## config.mk

```make
export PLATFORM = ihp-sg13g2
export DESIGN_NAME = uart_tx_sched
export DESIGN_NICKNAME = d
export VERILOG_FILES = /design/src/rtl/uart_tx_sched.sv
export SDC_FILE = /design/constraint.sdc
export NUM_CORES = 1
export LEC_CHECK = 0
export BUFFER_PORTS_ARGS = -buffer_cell sg13g2_buf_4
export CAP_MARGIN = 10
export CORE_UTILIZATION = 31
export DETAILED_ROUTE_END_ITERATION = 6
export MAX_ROUTING_LAYER = Metal4
export SLEW_MARGIN = 20
export SYNTH_ARGS = -nofsm -noshare
export SYNTH_HDL_FRONTEND = slang
export SYNTH_SLANG_ARGS = --single-unit
```

## constraint.sdc

```tcl
create_clock -name clk -period 1.3 [get_ports clk]
set_input_delay 0.13 -clock clk [delete_from_list [all_inputs] [get_ports clk]]
set_output_delay 0.13 -clock clk [all_outputs]
set_load 0.02 [all_outputs]
```

## src/rtl/uart_tx_sched.sv

```systemverilog
// Round-robin arbiter feeding one UART transmitter from N_REQ byte sources,
// with busy tracking, a start-of-busy timeout and an idle gap between bytes.
module uart_tx_sched #(
    parameter int N_REQ   = 4,
    parameter int GAP     = 16,
    parameter int BUSY_TO = 8
) (
    input  logic               clk,
    input  logic               rst,
    input  logic [N_REQ-1:0]   req,
    input  logic [8*N_REQ-1:0] data,
    input  logic               tx_busy,
    output logic [N_REQ-1:0]   grant,
    output logic               transmit,
    output logic [7:0]         data_tx,
    output logic               active,
    output logic               err
);

    localparam int PW = $clog2(N_REQ);
    localparam int GW = (GAP > 0) ? $clog2(GAP + 1) : 1;
    localparam int TW = $clog2(BUSY_TO + 1);
    localparam logic [GW-1:0] GAP_LOAD = GW'((GAP > 0) ? GAP - 1 : 0);
    localparam logic [TW-1:0] TO_LAST = TW'(BUSY_TO - 1);

    typedef enum logic [1:0] {
        S_IDLE,
        S_WAIT_BUSY,
        S_WAIT_DONE,
        S_GAP
    } state_t;

    // With GAP=0 a finished byte returns straight to IDLE
    localparam state_t AFTER_BYTE = (GAP == 0) ? S_IDLE : S_GAP;
    localparam logic AFTER_ACTIVE = (GAP != 0);

    state_t            state;
    logic [PW-1:0]     ptr;
    logic [PW-1:0]     sel;
    logic [GW-1:0]     gcnt;
    logic [TW-1:0]     tcnt;
    logic [N_REQ-1:0]  sel_hot;
    logic [7:0]        sel_byte;

    // Scan downward so the closest set bit after ptr is the last written
    always_comb begin
        int idx;
        idx = 0;
        sel = ptr;
        for (int k = N_REQ; k >= 1; k--) begin
            idx = int'(ptr) + k;
            if (idx >= N_REQ) idx = idx - N_REQ;
            if (req[idx]) sel = PW'(idx);
        end
    end

    assign sel_hot  = {{(N_REQ-1){1'b0}}, 1'b1} << sel;
    assign sel_byte = data[8*sel +: 8];

    always_ff @(posedge clk) begin
        if (rst) begin
            state    <= S_IDLE;
            grant    <= '0;
            transmit <= 1'b0;
            data_tx  <= 8'h00;
            active   <= 1'b0;
            err      <= 1'b0;
            ptr      <= PW'(N_REQ - 1);
            gcnt     <= '0;
            tcnt     <= '0;
        end else begin
            grant    <= '0;
            transmit <= 1'b0;
            err      <= 1'b0;
            unique case (state)
                S_IDLE: begin
                    if (|req) begin
                        data_tx  <= sel_byte;
                        grant    <= sel_hot;
                        transmit <= 1'b1;
                        ptr      <= sel;
                        tcnt     <= '0;
                        active   <= 1'b1;
                        state    <= S_WAIT_BUSY;
                    end
                end
                S_WAIT_BUSY: begin
                    if (tx_busy) begin
                        state <= S_WAIT_DONE;
                    end else if (tcnt == TO_LAST) begin
                        err    <= 1'b1;
                        gcnt   <= GAP_LOAD;
                        active <= AFTER_ACTIVE;
                        state  <= AFTER_BYTE;
                    end else begin
                        tcnt <= tcnt + 1'b1;
                    end
                end
                S_WAIT_DONE: begin
                    if (!tx_busy) begin
                        gcnt   <= GAP_LOAD;
                        active <= AFTER_ACTIVE;
                        state  <= AFTER_BYTE;
                    end
                end
                S_GAP: begin
                    if (gcnt == '0) begin
                        active <= 1'b0;
                        state  <= S_IDLE;
                    end else begin
                        gcnt <= gcnt - 1'b1;
                    end
                end
                default: state <= S_IDLE;
            endcase
        end
    end

endmodule
```

Word-level counts from Yosys, hierarchy flattened
Cells that the tools add are included.

operators by class
  add/sub/neg operators = 10
  $mul = 0
  divide/modulo/power cells = 0
  magnitude comparators = 8
  eq/ne operators = 12
  shift-type cells = 2
  muxes and demuxes = 43
  bitwise gates (word level) = 3
  reductions and logical operators = 13

operator list
  kind                                                                           number
  32-bit by 4-bit less-than comparator with 1-bit output, second input constant  4
  32-bit two-way mux                                                             4
  32-bit by 6-bit indexed part select with 8-bit output                          1
  5-bit two-way mux                                                              4
  2-bit two-way mux                                                              9
  1-bit two-way mux                                                              15
  5-bit one-hot mux with 3 select lines                                          1
  2-bit != test, second input constant                                           7
  4-bit two-way mux                                                              3
  3-bit by 3-bit subtractor with 4-bit output, second input constant             3
  5-bit AND reduction                                                            2
  3-bit >= comparator, second input constant                                     3
  1-bit binary-select mux with 2-bit select                                      4
  2-bit one-hot mux with 4 select lines                                          1
  4-bit one-hot mux with 2 select lines                                          1
  4-bit AND reduction                                                            2
  2-bit by 2-bit adder with 3-bit output, second input constant                  2
  3-bit OR reduction                                                             2
  5-bit zero test                                                                1
  4-bit by 3-bit subtractor with 5-bit output, second input constant             1
  5-bit by 1-bit subtractor with 5-bit output, second input constant             1
  2-bit by 3-bit adder with 4-bit output, second input constant                  1
  4-bit by 1-bit adder with 4-bit output, second input constant                  1
  2-bit == test, second input constant                                           2
  other kinds (14)                                                               16

word-level totals
  flip-flop bits (word level) = 28
  latch bits = 0
  RAM bits = 0
  bits in read-only memories = 0
  input port bits = 39
  output and inout port bits = 15
  memories kept = 0

Depth between registers and ports, before layout
Gate-level depths: netlist of run 1.

  depth after elaboration = 11
  gate-level depth with buffers = 7
  gate-level depth less buffers = 6

Worst setup path before layout of run 1
OpenSTA, ideal clock, no wires.

  kind = register -> register
  start = register gcnt[0]
  end = register gcnt[3]
  library setup time = 0.130 ns
  data arrival time = 0.912 ns
  data required time = 1.170 ns
  setup slack = 0.259 ns
  stages on the path, launching flop included = 8
  path through = dfrbpq_1 or3_1 buf_2 or3_1 a21oi_1 o21ai_1 a21oi_1 nor3_1

between the ends
  cells in the longest elaborated chain, start to end = 3
  elaborated cells on any way between the ends = 6

RTL lines
  what                                                                                   line      source
  start, declared                                                                        40        logic [GW-1:0] gcnt;
  start signal, assigned                                                                 111       gcnt <= gcnt - 1'b1;
  5-bit by 1-bit subtractor with 5-bit output / 5-bit zero test (equally long branches)  111, 107
  5-bit two-way mux / 2-bit != test (equally long branches)                              --
  5-bit one-hot mux with 3 select lines / 5-bit AND reduction (equally long branches)    --

Parallel ways exist; a longest one is shown, timed or not. The select of a mux whose other input is x is not followed.
A chain may end at the register's enable or synchronous reset.

Worst setup path after layout of run 1
  start = register ptr[0]
  end = register data_tx[3]

between the ends
  cells in the longest elaborated chain, start to end = 11
  elaborated cells on any way between the ends = 33

RTL lines
  what                                                                                                                  line  source
  start, declared                                                                                                       38    logic [PW-1:0] ptr;
  start signal, assigned                                                                                                68    ptr <= PW'(N_REQ - 1);
  start signal, assigned                                                                                                81    ptr <= sel;
  2-bit by 3-bit adder with 4-bit output                                                                                51    idx = int'(ptr) + k;
  4-bit by 3-bit subtractor with 5-bit output / 4-bit by 3-bit >= comparator with 1-bit output (equally long branches)  52    if (idx >= N_REQ) idx = idx - N_REQ;
  32-bit two-way mux                                                                                                    52
  1-bit binary-select mux with 2-bit select                                                                             53    if (req[idx]) sel = PW'(idx);
  1-bit two-way mux (not written as such) (2 in a row)                                                                  53
  2-bit two-way mux (3 in a row)                                                                                        53
  2-bit two-way mux (*)                                                                                                 53
  32-bit by 6-bit indexed part select with 8-bit output (*)                                                             58    assign sel_byte = data[8*sel +: 8];
  end signal, assigned                                                                                                  78    data_tx <= sel_byte;
  end, declared                                                                                                         15    output logic [7:0] data_tx,

Mark *: on every way between the ends. The rest lies on a longest branch, timed or not. The select of a mux whose other input is x is not followed.

==> results of run 1 <==
[layout make-up]
class                   count  area [sq um]
fillers                   532          4750
flip-flops and latches     28          1370
multi-input cells         131          1360
repair buffers             68           884
tie cells                  28           203
clock buffers               5          72.6
inverters                   5          27.2
[cells in the mapped netlist (all sizes together), types with 2 or more instances]
| library cell | count | area, sq um |
|---|---|---|
| dfrbpq | 28 | 1370 |
| nand2 | 23 | 167 |
| mux2 | 16 | 290 |
| o21ai | 14 | 127 |
| a21oi | 13 | 118 |
| nand2b | 10 | 90.7 |
| nor2 | 10 | 72.6 |
| nor2b | 10 | 98.0 |
| a22oi | 8 | 86.8 |
| buf | 8 | 78.0 |
| nor3 | 7 | 70.8 |
| and2 | 6 | 54.4 |
| inv | 5 | 27.2 |
| nand3 | 4 | 36.3 |
| and3 | 2 | 25.4 |
| nor4 | 2 | 43.5 |
| or3 | 2 | 25.4 |
[state kept, by name, indices dropped and copies added (netlist names)]
name and cells:
state 2, active 1, grant 4, ptr 2
data_tx 8, err 1, gcnt 5, tcnt 4
transmit 1
[cells by family (layout without fill, tap and decap cells)]
group           count (synthesis)  in the layout
simple gates                   77             77
compound gates                 37             37
flops                          28             28
mux                            16             16
buf+inv                        13             78
other cells                     1             28
xor+xnor                        1              1
[path summary, 6_finish.rpt]
path                 from    endpoint  slack, ns  cells past startpoint
hold reg to reg   gcnt[4]     gcnt[4]       0.30                      2
setup reg to reg   ptr[0]  data_tx[3]       0.12                      8
setup / recovery   ptr[0]  data_tx[3]       0.12                      8
hold / removal        rst    transmit       0.09                      2
[power breakdown]
part	switching, uW	internal, uW
Clock	182	143
Combinational	228	275
Sequential	38.9	1280
[per-stage QoR]
step | total power [uW] | setup slack, ns | cells | area, sq um
4_1_cts | 2170 | 0.0834 | 265 | 3920
3_3_place_gp | 1840 | 0.136 | 260 | 3840
2_1_floorplan | 1630 | 0.259 | 200 | 3040
5_1_grt | 2250 | 0.000396 | 265 | 3920
6_report | 2150 | 0.125 | 265 | 3920
3_5_place_dp | 1840 | 0.0917 | 260 | 3840
[timing repair]
action / 4_1_cts / 5_1_grt
setup endpoints to repair: 0 / 5
gates resized for setup: 0 / 1
hold buffers: 0 / 0
hold endpoints to repair: 0 / 0
[layer usage]
layer   vias to the layer above  track usage [%]
Metal5                        -                -
Metal4                        0                0
Metal3                       10             6.14
Metal2                      565             14.2
Metal1                      773                -
[cells in the final DEF (no fill, tap or decap)]
master    instances
buf_4            58
dfrbpq_1         28
tiehi            28
nand2_1          23
mux2_1           16
o21ai_1          14
a21oi_1          13
buf_1            12
nand2b_1         10
nor2_1           10
nor2b_1           8
a22oi_1           8
and2_1            6
nor3_1            6
inv_1             5
nand3_1           4
buf_2             3
nor4_2            2
nor2b_2           2
or3_1             2
and3_1            2
nor3_2            1
a21o_1            1
a221oi_1          1
xnor2_1           1
nand3b_1          1
[worst max-delay path: cells and delay by family, from the launching register on]
family | cells | cell delay, ns
AO/OA/AOI/OAI | 1 | 0.11
buffers and inverters | 2 | 0.27
flip-flops | 1 | 0.21
multiplexers | 1 | 0.14
AND/OR/NAND/NOR | 4 | 0.33
==> impl_metrics.py, run 1 <==
metrics = {
    "sta": {
        "period_share_pct": 90.4,
        "drv_fanout": 0,
        "hold_slack_ns": 0.0861,
        "rsz0062_at_grt": "no",
        "period_needed_ns": 1.18,
        "fin_worst_skew_ns": 0.00558,
        "worst_pin_slew_ns": 0.287,
        "maxSlewViolCount": 0,
        "fmax_mhz": 851,
        "tns_ns": 0,
        "finalHoldViolations": 0,
        "setup_viol": 0,
        "relSlewSlack_pct": 88.6,
    },
    "cts": {
        "cts_tree": "built",
        "clk_pin_slew_worst_paths_ns": 0.05,
        "cts_setup_buffers": 0,
        "cts.root.buffer_cell": "buf_4",
        "cts_sinks": 28,
        "clock_path_buffers": 2,
        "numCtsBuffers": 5,
        "htreeDepth": 2,
        "clkLatencyLatePin_ns": 0.20,
    },
    "floorplanning": {
        "nWellTaps": 0,
        "die_y_um": 131,
        "die-area_sq_um": 17100,
        "core_area_sq_um": 8670,
        "row_count": 24,
        "die_x_um": 131,
        "io_pins": 54,
        "start_util_pct": 32.8,
    },
    "critical_path": {
        "crit_path_end_kind": "flop",
        "path_cells": "nand2b_1 -> a21o_1 -> nand3_1 -> buf_2 -> buf_1 -> mux2_1 -> nand2_1 -> nand2_1",
        "crit_type": "flop to flop",
        "max_stage_delay_ns": 0.21,
        "worstPathMaxFanout": 8,
        "critPathLaunchType": "flop",
        "worst-endpoint-required_ns": 1.38,
        "arrival_ns": 1.26,
        "crit_top_cell": "nand2_1",
        "cpMaxStageDelayCell": "dfrbpq_1",
    },
    "logic_synthesis": {
        "synth-simple-area-share_pct": 24.5,
        "synth_seq_area_share_pct": 48.2,
        "syn_inst": 173,
        "yosys_most_used_dff": "dfrbpq_1",
        "synth_cell_type_count": 26,
        "ys_ff_latch": 28,
        "synth_compound_area_share_pct": 12.6,
        "muxShareOfSynthArea_pct": 10.2,
        "synth.cell_area_sq_um": 2840,
        "synth_xor_xnor_area_share_pct": 0.510,
        "yosys_warnings": 1,
        "syn_avg_cell_area_sq_um": 16.4,
        "synth_comb_area_leader": "simple AND/OR/NAND/NOR gates",
    },
    "global_routing": {
        "grt_pass1_wl_um": 9200,
        "gr-usage-all-layers_pct": 6.71,
        "overflow": 0,
        "antenna_found_initial": 0,
        "grt_pass1_vias": 1447,
        "grt_start_max_net_pins": 9,
    },
    "power": {
        "p_leak_uw": 0.320,
        "irDropWorstVdd_v": 0.0121,
        "power_density_nw_per_um2": 548,
    },
    "place": {
        "dpl.hpwl_um": 4750,
        "place.port_buffers": 53,
        "finalWeightedCongestion": 0.592,
    },
    "cells_and_area": {
        "synthToLayoutAreaGrowth_pct": 37.8,
        "final_nets": 306,
        "final_util_pct": 45.2,
        "drive_above_1_share_pct": 24.9,
        "diodes": 0,
    },
    "drt": {
        "dr.pass1.iters": 4,
        "wl_um": 5710,
        "route.metal3.wl_um": 2060,
        "metal2Wirelength_um": 3620,
        "vias": 1348,
        "vias_per_cell": 5.09,
        "antenna_left": 0,
        "wl_metal4_um": 25,
        "drcViolationCount": 0,
        "drtIter0Drc": 79,
        "routedWlPerCell_um": 21.5,
        "top_layer_used": "Metal4",
    },
    "status": {
        "status": "finished clean",
    },
    "flow_run": {
        "cap_violations": 0,
    },
    "worst_hold_path": {
        "hp-class": "input pin to flop",
    },
}
No activity file was read; power rests on OpenSTA's default activity.
==> inputs of run 2 (changes only) <==
--- a/config.mk
+++ b/config.mk
@@ -9,6 +9,7 @@
 export CAP_MARGIN = 10
 export CORE_UTILIZATION = 31
 export DETAILED_ROUTE_END_ITERATION = 6
+export GPL_TIMING_DRIVEN = 0
 export MAX_ROUTING_LAYER = Metal4
 export SLEW_MARGIN = 20
 export SYNTH_ARGS = -nofsm -noshare
==> constraint.sdc (replaced) <==
create_clock -name clk -period 1.5 [get_ports clk]
set_input_delay 0.15 -clock clk [delete_from_list [all_inputs] [get_ports clk]]
set_output_delay 0.15 -clock clk [all_outputs]
set_load 0.02 [all_outputs]
==> impl_metrics.py, run 2 (same netlist as run 1, synthesis figures left out) <==
metrics = {
    "sta": {
        "worst_pin_slew_ns": 0.255,
        "fmax_mhz": 750,
        "drv_fanout": 0,
        "maxSlewViolCount": 0,
        "relSlewSlack_pct": 89.8,
        "finalHoldViolations": 0,
        "tns_ns": 0,
        "period_needed_ns": 1.33,
        "rsz0062_at_grt": "no",
        "period_share_pct": 88.9,
        "fin_worst_skew_ns": 0.00527,
        "setup_viol": 0,
    },
    "drt": {
        "antenna_left": 0,
        "dr.pass1.iters": 4,
        "vias_per_cell": 5.06,
        "vias": 1337,
        "wl_um": 5800,
        "drtIter0Drc": 49,
        "drcViolationCount": 0,
        "routedWlPerCell_um": 22.0,
    },
    "worst_hold_path": {
        "hp-class": "input pin to flop",
    },
    "cells_and_area": {
        "diodes": 0,
        "final_cell_mix": "59 x buf_4, 28 x dfrbpq_1, 28 x tiehi, 23 x nand2_1, 16 x mux2_1",
        "final_common_cell": "buf_4",
        "final_nets": 305,
        "drive_above_1_share_pct": 25.4,
        "reg_top3": "data_tx: 8 flops, gcnt: 5 flops",
        "synthToLayoutAreaGrowth_pct": 37.8,
        "top_register": "data_tx",
        "largest_reg_flops": 8,
    },
    "cts": {
        "clock_path_buffers": 2,
        "clkLatencyLatePin_ns": 0.20,
        "cts.root.buffer_cell": "buf_4",
        "holdBufCountCts": 0,
        "numCtsBuffers": 5,
        "cts_sinks": 28,
        "htreeDepth": 2,
        "clk_pin_slew_worst_paths_ns": 0.05,
        "cts_resized": 0,
        "cts_tree": "built",
        "cts_setup_buffers": 0,
    },
    "floorplanning": {
        "nWellTaps": 0,
        "start_util_pct": 32.8,
        "core_area_sq_um": 8670,
        "die_y_um": 131,
        "die_x_um": 131,
        "die-area_sq_um": 17100,
        "io_pins": 54,
        "row_count": 24,
    },
    "critical_path": {
        "crit_path_end_kind": "flop",
        "worst-endpoint-required_ns": 1.59,
        "arrival_ns": 1.42,
        "critPathLaunchType": "flop",
        "crit_type": "flop to flop",
        "cpMaxStageDelayCell": "mux2_1",
        "path_cells": "nand2b_1 -> a21o_1 -> nand3_1 -> buf_4 -> buf_1 -> mux2_1 -> a22oi_1 -> nand2_1",
        "worstPathMaxFanout": 8,
        "max_stage_delay_ns": 0.22,
    },
    "global_routing": {
        "grt_pass1_wl_um": 9060,
        "overflow": 0,
        "antenna_found_initial": 0,
        "gr-usage-all-layers_pct": 6.67,
        "grt_pass1_vias": 1412,
        "grt_start_max_net_pins": 9,
    },
    "place": {
        "place.port_buffers": 52,
        "dpl.hpwl_um": 4810,
        "finalWeightedCongestion": 0.591,
    },
    "flow_run": {
        "cap_violations": 0,
    },
    "power": {
        "irDropWorstVdd_v": 0.00293,
        "finalPower_uw": 1860,
        "power_density_nw_per_um2": 475,
        "p_leak_uw": 0.317,
    },
    "status": {
        "status": "finished clean",
    },
}
==> run 2: cell count changes in the layout (fill, tap and decap cells not counted), sizes merged <==
cell and delta:
buf -1
==> run 2: per-layer routing <==
| metal | vias up | track usage, % | routed length [um] |
|---|---|---|---|
| Metal5 | - | - | 0 |
| Metal4 | 0 | 0 | 36 |
| Metal3 | 8 | 6.14 | 2050 |
| Metal2 | 556 | 14.0 | 3710 |
| Metal1 | 773 | - | - |
==> run 2: stage by stage <==
step | cell area [sq um] | utilization, % | instances | hold slack [ns] | setup WS (ns)
detailed placement | 3850 | 44.4 | 259 | 0.289 | 0.142
finish | 3920 | 45.2 | 264 | 0.125 | 0.166
floorplan | 3040 | - | 200 | 0.208 | 0.459
CTS | 3920 | 45.2 | 264 | 0.116 | 0.154
global route | 3920 | 45.2 | 264 | 0.113 | 0.0343
global placement | 3800 | 43.8 | 252 | 0.285 | 0.254
==> run 2: path summary, 6_finish.rpt <==
check,from,to,slack (ns),cells after the start
worst min register to register,gcnt[4],gcnt[4],0.30,2
worst max-delay path,ptr[0],data_tx[3],0.17,8
worst min-delay path,tx_busy,err,0.13,2
worst max register to register,ptr[0],data_tx[3],0.17,8
==> run 2: critical path: cells and delay by family (launching register included) <==
family	cells	cell delay, ns
AOI/OAI and AO/OA	2	0.23
buffers and inverters	2	0.33
DFF	1	0.20
muxes	1	0.22
and+or+nand+nor	3	0.25
==> run 2: final cells by class <==
| type | count | area (sq um) |
|---|---|---|
| clock buffers | 5 | 72.6 |
| multi-input cells | 131 | 1360 |
| fillers | 546 | 4750 |
| inverters | 5 | 27.2 |
| tie cells | 28 | 203 |
| flip-flops and latches | 28 | 1370 |
| plain buffers | 8 | 78.0 |
| repair buffers | 59 | 806 |
==> run 2: power by group <==
part | total [uW] | internal, uW | switching [uW]
registers | 1140 | 1110 | 33.1
clock network | 276 | 123 | 152
logic | 442 | 240 | 202
total | 1860 | 1470 | 387
==> inputs of run 3 (changes only) <==
--- a/config.mk
+++ b/config.mk
@@ -10,7 +10,6 @@
 export CORE_UTILIZATION = 31
 export DETAILED_ROUTE_END_ITERATION = 6
 export GPL_TIMING_DRIVEN = 0
-export MAX_ROUTING_LAYER = Metal4
 export SLEW_MARGIN = 20
 export SYNTH_ARGS = -nofsm -noshare
 export SYNTH_HDL_FRONTEND = slang
==> impl_metrics.py, run 3 (same netlist as run 1, synthesis figures left out) <==
metrics = {
    "drt": {
        "metal2Wirelength_um": 3730,
        "vias": 1339,
        "wl_um": 5800,
        "wl_metal4_um": 13,
        "antenna_left": 0,
        "dr.pass1.iters": 3,
        "top_layer_used": "Metal4",
        "drtIter0Drc": 71,
        "drcViolationCount": 0,
        "vias_per_cell": 5.07,
        "routedWlPerCell_um": 22.0,
        "route.metal3.wl_um": 2050,
    },
    "cells_and_area": {
        "final_cell_mix": "59 x buf_4, 28 x dfrbpq_1, 28 x tiehi, 23 x nand2_1, 16 x mux2_1",
        "fillers": 546,
        "final_nets": 305,
        "final_common_cell": "buf_4",
        "largest_reg_flops": 8,
        "design_area_sq_um": 3920,
        "reg_top3": "data_tx: 8 flops, gcnt: 5 flops",
        "top_register": "data_tx",
        "final_util_pct": 45.2,
        "stdcell_count": 264,
        "diodes": 0,
        "drive_above_1_share_pct": 25.4,
        "synthToLayoutAreaGrowth_pct": 37.8,
    },
    "sta": {
        "worst_pin_slew_ns": 0.261,
        "period_needed_ns": 1.34,
        "setup_viol": 0,
        "maxSlewViolCount": 0,
        "tns_ns": 0,
        "fmax_mhz": 748,
        "rsz0062_at_grt": "no",
        "drv_fanout": 0,
        "fin_worst_skew_ns": 0.00443,
        "relSlewSlack_pct": 89.6,
        "period_share_pct": 89.1,
        "finalHoldViolations": 0,
    },
    "floorplanning": {
        "nWellTaps": 0,
        "die-area_sq_um": 17100,
        "die_x_um": 131,
        "die_y_um": 131,
        "core_area_sq_um": 8670,
        "start_util_pct": 32.8,
        "row_count": 24,
        "io_pins": 54,
    },
    "cts": {
        "cts_setup_buffers": 0,
        "htreeDepth": 2,
        "numCtsBuffers": 5,
        "holdBufCountCts": 0,
        "clkLatencyLatePin_ns": 0.20,
        "cts_sinks": 28,
        "cts_resized": 0,
        "clk_pin_slew_worst_paths_ns": 0.05,
        "cts.root.buffer_cell": "buf_4",
        "cts_tree": "built",
        "clock_path_buffers": 2,
    },
    "flow_run": {
        "cap_violations": 0,
    },
    "critical_path": {
        "worst-endpoint-required_ns": 1.59,
        "crit_type": "flop to flop",
        "critPathLaunchType": "flop",
        "arrival_ns": 1.42,
        "crit_path_end_kind": "flop",
        "worstPathMaxFanout": 8,
    },
    "global_routing": {
        "grt_pass1_wl_um": 9070,
        "antenna_found_initial": 0,
        "grt_pass1_vias": 1398,
        "grt_start_max_net_pins": 9,
        "overflow": 0,
        "gr-usage-all-layers_pct": 4.78,
    },
    "power": {
        "power_density_nw_per_um2": 475,
        "p_leak_uw": 0.317,
        "irDropWorstVdd_v": 0.00293,
    },
    "worst_hold_path": {
        "hp-class": "input pin to flop",
    },
    "place": {
        "place_inst": 259,
        "dpl.hpwl_um": 4810,
        "place.port_buffers": 52,
        "placed_area_sq_um": 3850,
        "finalWeightedCongestion": 0.480,
    },
    "status": {
        "status": "finished clean",
    },
}
run 3: cell counts in the layout (fill, tap and decap cells not counted):
Identical to the previous run, type by type.
run 3: where the power goes:
| part | switching (uW) | internal, uW |
|---|---|---|
| clock network | 154 | 123 |
| registers | 33.0 | 1110 |
| logic | 201 | 240 |
| total | 388 | 1470 |
run 3: layer usage:
metal / vias up / track usage (%)
Metal5: - / 0
Metal1: 773 / -
Metal2: 558 / 14.0
Metal3: 8 / 6.14
Metal4: 0 / 0
run 3: worst paths after layout:
path                start    endpoint  slack (ns)  cells after the start
setup / recovery   ptr[0]  data_tx[3]        0.16                      8
hold / removal    tx_busy         err        0.12                      2
setup reg to reg   ptr[0]  data_tx[3]        0.16                      8
hold reg to reg   gcnt[4]     gcnt[4]        0.30                      2
run 3: area by class of cell:
type	instances	area, sq um	area share [%]
plain buffers	8	78.0	1.99
clock buffers	5	72.6	1.85
inverters	5	27.2	0.694
multi-input cells	131	1360	34.7
flip-flops and latches	28	1370	35.0
tie cells	28	203	5.19
repair buffers	59	806	20.6
run 3: critical path, cell delays in order (launching register included):
cell and delay [ns]:
dfrbpq_1 0.20, nand2b_1 0.10, a21o_1 0.12, nand3_1 0.08, buf_4 0.12, buf_1 0.21
mux2_1 0.22, a22oi_1 0.11, nand2_1 0.07
run 3: per-stage QoR:
stage / hold slack [ns] / power, uW / worst slack (ns)
floorplan: 0.208 / 1410 / 0.459
global placement: 0.285 / 1590 / 0.254
detailed placement: 0.289 / 1600 / 0.142
CTS: 0.116 / 1880 / 0.154
global route: 0.113 / 1950 / 0.0343
finish: 0.120 / 1860 / 0.164
